===== src/rtl/byte_unstrip_ctrl.sv =====
// Receive-side byte unstriping controller: aligns up to four lanes on a COM
// word and serialises the active lanes lane0-first onto a valid/ready byte stream.
module byte_unstrip_ctrl #(
  parameter logic [7:0] COM_SYM    = 8'hBC,
  parameter logic [1:0] MODE_RESET = 2'b10
) (
  input  logic       CLK,
  input  logic       RESET,
  input  logic [1:0] LANE_MODE,
  input  logic [7:0] LANE0,
  input  logic [7:0] LANE1,
  input  logic [7:0] LANE2,
  input  logic [7:0] LANE3,
  input  logic       DK_0,
  input  logic       DK_1,
  input  logic       DK_2,
  input  logic       DK_3,
  input  logic       LANES_VALID,
  output logic       LANES_READY,
  output logic [7:0] D,
  output logic       DK,
  output logic       D_VALID,
  input  logic       D_READY,
  output logic [1:0] LANE_SEL,
  output logic       ALIGNED,
  output logic       ALIGN_ERR,
  output logic [1:0] dbg_state
);

  // Handshakes: a lane word transfers when LANES_VALID && LANES_READY on a
  // rising edge; a byte transfers when D_VALID && D_READY. D/DK/LANE_SEL hold
  // steady while D_VALID is high and D_READY is low.

  typedef enum logic [1:0] {
    S_UNALIGNED = 2'd0,
    S_LOAD      = 2'd1,
    S_DRAIN     = 2'd2
  } state_t;

  state_t          state;
  logic [1:0]      mode_q;
  logic [1:0]      eff_mode;
  logic [1:0]      last_sel;
  logic [1:0]      sel_q;
  logic            d_valid_q;
  logic            aligned_q;
  logic            align_err_q;
  logic [3:0][7:0] hold;
  logic [3:0]      hold_dk;

  logic [3:0][7:0] lane;
  logic [3:0]      lane_dk;
  logic [3:0]      active;
  logic [3:0]      is_com;
  logic [3:0][7:0] cap_data;
  logic [3:0]      cap_dk;
  logic            com_all;
  logic            com_part;
  logic            lanes_ready;
  logic            accept;

  // While unaligned the word being checked is also the one whose mode is
  // latched, so qualify it with the live LANE_MODE.
  always_comb begin
    lane     = {LANE3, LANE2, LANE1, LANE0};
    lane_dk  = {DK_3, DK_2, DK_1, DK_0};
    eff_mode = (state == S_UNALIGNED) ? LANE_MODE : mode_q;
    active   = 4'b1111;
    last_sel = 2'd3;
    case (eff_mode)
      2'b00: begin
        active   = 4'b0001;
        last_sel = 2'd0;
      end
      2'b01: begin
        active   = 4'b0011;
        last_sel = 2'd1;
      end
      default: begin
        active   = 4'b1111;
        last_sel = 2'd3;
      end
    endcase
  end

  always_comb begin
    is_com   = '0;
    cap_data = '0;
    cap_dk   = '0;
    for (int i = 0; i < 4; i++) begin
      is_com[i]   = lane_dk[i] && (lane[i] == COM_SYM);
      cap_data[i] = active[i] ? lane[i] : 8'h00;
      cap_dk[i]   = active[i] && lane_dk[i];
    end
    com_all  = ((is_com & active) == active);
    com_part = (|(is_com & active)) && !com_all;
  end

  // Ready on the last byte handshake lets the next word reload without a bubble.
  always_comb begin
    lanes_ready = (state != S_DRAIN) || (D_READY && (sel_q == last_sel));
    accept      = LANES_VALID && lanes_ready;
  end

  always_ff @(posedge CLK) begin
    if (RESET) begin
      state       <= S_UNALIGNED;
      mode_q      <= MODE_RESET;
      sel_q       <= 2'd0;
      d_valid_q   <= 1'b0;
      aligned_q   <= 1'b0;
      align_err_q <= 1'b0;
      hold        <= '0;
      hold_dk     <= '0;
    end else begin
      align_err_q <= 1'b0;
      case (state)
        S_UNALIGNED: begin
          if (accept) begin
            mode_q <= LANE_MODE;
            if (com_all) begin
              state     <= S_LOAD;
              aligned_q <= 1'b1;
            end
          end
        end
        S_LOAD: begin
          if (accept) begin
            if (com_part) begin
              state       <= S_UNALIGNED;
              aligned_q   <= 1'b0;
              align_err_q <= 1'b1;
            end else if (!com_all) begin
              hold      <= cap_data;
              hold_dk   <= cap_dk;
              sel_q     <= 2'd0;
              d_valid_q <= 1'b1;
              state     <= S_DRAIN;
            end
          end
        end
        S_DRAIN: begin
          if (D_READY) begin
            if (sel_q != last_sel) begin
              sel_q <= sel_q + 2'd1;
            end else if (accept) begin
              if (com_part) begin
                state       <= S_UNALIGNED;
                aligned_q   <= 1'b0;
                align_err_q <= 1'b1;
                d_valid_q   <= 1'b0;
              end else if (com_all) begin
                state     <= S_LOAD;
                d_valid_q <= 1'b0;
              end else begin
                hold    <= cap_data;
                hold_dk <= cap_dk;
                sel_q   <= 2'd0;
              end
            end else begin
              state     <= S_LOAD;
              d_valid_q <= 1'b0;
            end
          end
        end
        default: begin
          state     <= S_UNALIGNED;
          aligned_q <= 1'b0;
          d_valid_q <= 1'b0;
        end
      endcase
    end
  end

  assign LANES_READY = lanes_ready;
  assign D           = hold[sel_q];
  assign DK          = hold_dk[sel_q];
  assign D_VALID     = d_valid_q;
  assign LANE_SEL    = sel_q;
  assign ALIGNED     = aligned_q;
  assign ALIGN_ERR   = align_err_q;
  assign dbg_state   = state;

endmodule


===== config.mk =====
export PLATFORM = ihp-sg13g2
export DESIGN_NAME = byte_unstrip_ctrl
export DESIGN_NICKNAME = d
export VERILOG_FILES = /design/src/rtl/byte_unstrip_ctrl.sv
export SDC_FILE = /design/constraint.sdc
export NUM_CORES = 1
export LEC_CHECK = 0
export BUFFER_PORTS_ARGS = -buffer_cell sg13g2_buf_1
export CORE_MARGIN = 20
export CORE_UTILIZATION = 50
export CTS_BUF_LIST = sg13g2_buf_2
export DETAILED_ROUTE_END_ITERATION = 16
export GPL_ROUTABILITY_DRIVEN = 0
export PLACE_DENSITY_LB_ADDON = 0.25
export SETUP_SLACK_MARGIN = 0.4
export SYNTH_ARGS = -nofsm -noshare
export SYNTH_HDL_FRONTEND = slang
export SYNTH_SLANG_ARGS = --single-unit

===== constraint.sdc =====
create_clock -name CLK -period 4.15 [get_ports CLK]
set_clock_uncertainty 0.2 [all_clocks]
set_input_delay 0.83 -clock CLK [delete_from_list [all_inputs] [get_ports CLK]]
set_output_delay 0.83 -clock CLK [all_outputs]
set_load 0.02 [all_outputs]

==> Word level (Yosys, flattened, before mapping) <==
Cells that the tools add are included.
{ "word_totals": {"elab_cells": 118, "reg_bits": 45, "out_inout_bits": 17, "in_bits": 42} }
{ "classes": {"eq_ne": 20, "bitwise_logic": 2, "add_sub_neg": 1, "n_mux": 60, "n_lt_le_gt_ge": 1, "n_reduce_logical": 23} }
{ "op_table": {"columns": ["op", "n"], "rows": [
  ["$mux W32", 5],
  ["$pmux W32 S2", 1],
  ["$mux W8", 5],
  ["$eq A8 B8 Y1 const B", 4],
  ["$mux W2", 15],
  ["$mux W4", 5],
  ["$mux W1", 19],
  ["$bmux W8 S2", 1],
  ["$ne A2 B2 Y1 const B", 8],
  ["$pmux W4 S2", 2],
  ["$logic_and A1 B1 Y1", 11],
  ["$pmux W2 S2", 2],
  ["$reduce_and A7 Y1", 1],
  ["$pmux W1 S3", 2],
  ["$pmux W2 S3", 1],
  ["$reduce_and A5 Y1", 1],
  ["$and A4 B4 Y4", 1],
  ["$eq A2 B1 Y1 const B", 2],
  ["$eq A4 B4 Y1", 1],
  ["$logic_not A2 Y1", 2],
  ["$ne A4 B4 Y1 const B", 1],
  ["$reduce_and A2 Y1", 2],
  ["$reduce_and A4 Y1", 1],
  ["$reduce_or A4 Y1", 1],
  ["13 further kinds", 13]
]} }

==> Longest topological paths before layout <==
{ "depth": {"word_depth": 13, "depth_mapped": 11, "mapped_depth_nobuf": 7} }

==> Worst setup path after synthesis <==
OpenSTA, ideal clock, no wires.
{ "synth_timing": {"path_type": "input to output", "from": "input port LANE_MODE[1]", "to": "output port LANES_READY", "t_required_ps": 3120, "stages": 7, "path_slack_ps": 1591, "arrival_time_ps": 1529, "n_path_buf": 2, "path_cell_list": "nor4_2 -> a21oi_2 -> xnor2_1 -> a21oi_1 -> inv_2 -> buf_8 -> buf_4"} }
{ "synth_between": {"elab_chain_len": 6, "word_cells_on_any_way": 7, "cone_classes": "eq/ne: 2; mux: 2; reduce/logical: 3"} }
{ "synth_rtl": {"columns": ["element", "line", "rtl"], "rows": [
  ["start, declared", "9", "input logic [1:0] LANE_MODE,"],
  ["$mux W2 *", "67", "eff_mode = (state == S_UNALIGNED) ? LANE_MODE : mode_q;"],
  ["$eq A2 B1 Y1 or $logic_not A2 Y1 (tied branches)", "70", "case (eff_mode)"],
  ["$pmux W2 S2 *", "70", null],
  ["$eq A2 B2 Y1 *", "101", "lanes_ready = (state != S_DRAIN) || (D_READY && (sel_q == last_sel));"],
  ["$logic_and A1 B1 Y1 *", "101", null],
  ["$logic_or A1 B1 Y1 *", "101", null],
  ["end, declared", "19", "output logic LANES_READY,"]
]} }
Mark *: on every way between the ends. The rest lies on a longest branch, timed or not.

==> Worst setup path in the final report <==
Ends and elaborated chain as after synthesis.

==> run summary <==
The die covers 0.0195 mm^2. Average size of a mapped cell: 17.1 um^2. The run finished with clean final reports.

The share of cells above drive strength 1 is 0.0342, and the via count of the routed design is 2,545. The number of H-tree branching levels is 3, and the total negative slack for setup checks is 0 ns. The tools report the residual overflow from global routing as 0.

Highest net fanout along the worst path: 7. The transition time of the tightest slew-check pin works out to 0.354 ns. Buffers inserted to repair hold after CTS numbered 0. The path class of the tightest hold or removal check is flip-flop to flip-flop.

Setup repair after global routing left no endpoint under its margin. The routed design uses 4.90 mm of Metal3 wire. The post-layout minimum cycle time came out at 2.89 ns. The TritonCTS buffer count was 9.

Row generation in the floorplan step produced 25 rows. CTS saw 45 sinks. Static timing analysis puts the maximum clock frequency at 346 MHz.

The initial antenna violation count was 0; the overall die width was 140 um. The number of top-level pins came out at 59. The floorplan step set the die height to 140 um. For this run, the detailed router's first-pass iteration total came to 4. The final worst-path cycle share is 0.697. The number of unique standard cell types used by synthesis is 33, and the number of post-CTS setup repair buffers is 0. After detailed routing, the total wire length is 10.6 mm. The synthesized design contains 45 register bits.

The number of pins exceeding their max-slew limit in the final report is 0. The logs give 0 for the hold violation total from the final report and 0 for the number of max-fanout violations in the final report. The run gives 1 as the count of synthesis-stage warnings from yosys. In this run the static leakage power is 0.246 uW. The sort of element at the start of the critical path is a primary input. The clock slew seen by the registers of the worst setup and hold paths is 0.06 ns. The tools report the type of element capturing the critical path as a primary output. The total area inside the core boundary comes to 0.00934 mm^2.

The run gives 0.00550 mm^2 as the total placed instance area. The class of the most critical setup path was primary input to primary output. The number of buffers inserted by port buffering is 58. The top cell type's share of synthesized area came out at 0.445.

For this block, wires on Metal2 add up to 5.23 mm. Post-CTS repair changed the size of 0 cells. The share of synthesized area occupied by flip-flops and latches is 0.445. After detailed routing, the number of remaining DRC violations is 0. The headroom to the max-slew limit was 0.859; the global router's overall resource usage was 0.0762. Sorting the synthesized cells by area gives the leading types as sg13g2_dfrbpq_1 45%, sg13g2_a21oi_1 8.4%, sg13g2_o21ai_1 8.1%.

For the number of global-route vias before repair, the log shows 2,589. Leading area contributor after synthesis: sg13g2_dfrbpq_1. The antenna violation net count after detailed routing was 0; the average detailed-routed wire length per instance was 25.8 um.

Dividing the detail-routed via count by the number of cells gives 6.22. Compared with the post-synthesis result, the final layout area differs by 13.0%. The logs give 8.72 mm for the detailed placement HPWL and 3.12 ns for the data required time at the worst endpoint.

The critical path arrival was 1.86 ns. The master cell of the clock root buffer is sg13g2_buf_2. TritonCTS built the clock tree. The post-layout instance area is 0.00560 mm^2. The logs give 9 for the maximum number of pins on one net before global-route repair and 0 for the number of tapcells.

The detailed router finished its first iteration with 158 violations. The run gives 2 as the number of buffers on the longest clock path. Total Metal4 wirelength after detailed routing: 423 um.

Dominant cell by count in the synthesized netlist: sg13g2_a21oi_1. The power per cell area works out to 153 mW/mm^2. The most used flip-flop cell after synthesis is sg13g2_dfrbpq_1.

The first global-routing pass estimated 16.7 mm of wire. The number of nets in the layout is 450, and the latest clock arrival within the worst-skew pair is 0.25 ns. The final setup violation count was 0; the cell area after synthesis was 0.00495 mm^2.

The commonest cells after synthesis are 46 x sg13g2_a21oi_1, 45 x sg13g2_dfrbpq_1, 44 x sg13g2_o21ai_1, 28 x sg13g2_nand4_1, 14 x sg13g2_nand3_1. 0 antenna diodes ended up in the layout. Number of max-cap violations: 0. The initial core utilization was 0.530; the worst supply voltage drop on vdd was 1.70 mV.

The gate count of the mapped netlist is 289.
metrics by stage:
stage	hold WS, ns	power [uW]	std cells	setup WS, ns	utilization
finish	0.114	856	409	1.26	0.599
global route	0.134	887	409	1.12	0.599
CTS	0.115	860	409	1.26	0.599
detailed placement	0.0966	731	397	1.27	0.588
global placement	0.0938	729	397	1.35	0.588
floorplan	0.0801	711	333	1.59	-
metal layers:
| metal | up-vias | global-route usage | part of all wire |
|---|---|---|---|
| Metal5 | - | 0 | 0 |
| Metal4 | 0 | 0.000959 | 0.040 |
| Metal3 | 81 | 0.124 | 0.46 |
| Metal2 | 1154 | 0.187 | 0.50 |
| Metal1 | 1310 | - | - |
placed cells by master, fill, tap and decap left out, drive strengths merged:
master  Yosys  layout
nor2       10      10
nand4      28      28
and2        1       1
a21oi      47      47
xnor2       1       1
a22oi       2       2
mux2        2       2
a21o        3       3
nor4        7       7
nand3b      3       3
a221oi      2       2
or2         3       3
nor2b       6       6
tiehi       1      45
nand2b      9       9
nand3      14      14
buf        28     101
dfrbpq     45      45
nand2      12      12
nor3        3       3
o21ai      44      44
mux4        9       9
and3        2       2
inv         7      10
state kept, by name, indices dropped and copies added (netlist names):
signal     cells
hold          32
hold_dk        4
LANE_SEL       2
dbg_state      2
mode_q         2
ALIGNED        1
ALIGN_ERR      1
D_VALID        1
worst max-delay path, stage by stage:
cell and delay (ns):
sg13g2_buf_1 0.11, sg13g2_nor4_2 0.17, sg13g2_a21oi_2 0.06, sg13g2_xnor2_1 0.14, sg13g2_a21oi_1 0.28, sg13g2_inv_2 0.12
sg13g2_buf_1 0.14
power by group:
part	total (uW)	switching, uW	internal (uW)
registers	611	8.55	602
logic	111	69.5	41.3
clock network	135	89.4	45.1
total	856	167	689
path summary, 6_finish.rpt:
path / from / cells after the start / to / slack, ns
worst max-delay path: LANE_MODE[1] / 7 / LANES_READY / 1.26
worst min-delay path: hold[10] / 2 / hold[10] / 0.11
worst max register to register: dbg_state[1] / 9 / hold[11] / 1.96
worst min register to register: hold[10] / 2 / hold[10] / 0.11
area by class of cell:
cell class | count | area (um^2)
Clock buffer | 9 | 81.6
Clock inverter | 3 | 16.3
Fill cell | 537 | 3750
Inverter | 7 | 39.9
Multi-Input combinational cell | 208 | 2260
Sequential cell | 45 | 2200
Tie cell | 45 | 327
Timing Repair Buffer | 92 | 668
kinds of logic (layout without fill, tap and decap cells):
group	Yosys count	after routing	synth area share
AND/OR/NAND/NOR	98	98	0.191
AO/OA/AOI/OAI	98	98	0.186
flip-flops	45	45	0.445
multiplexers	11	11	0.0766
other	1	45	0.00147
XOR/XNOR	1	1	0.00293
buffers and inverters	35	111	0.0971
Note: power is estimated with default switching activity, not from simulation.
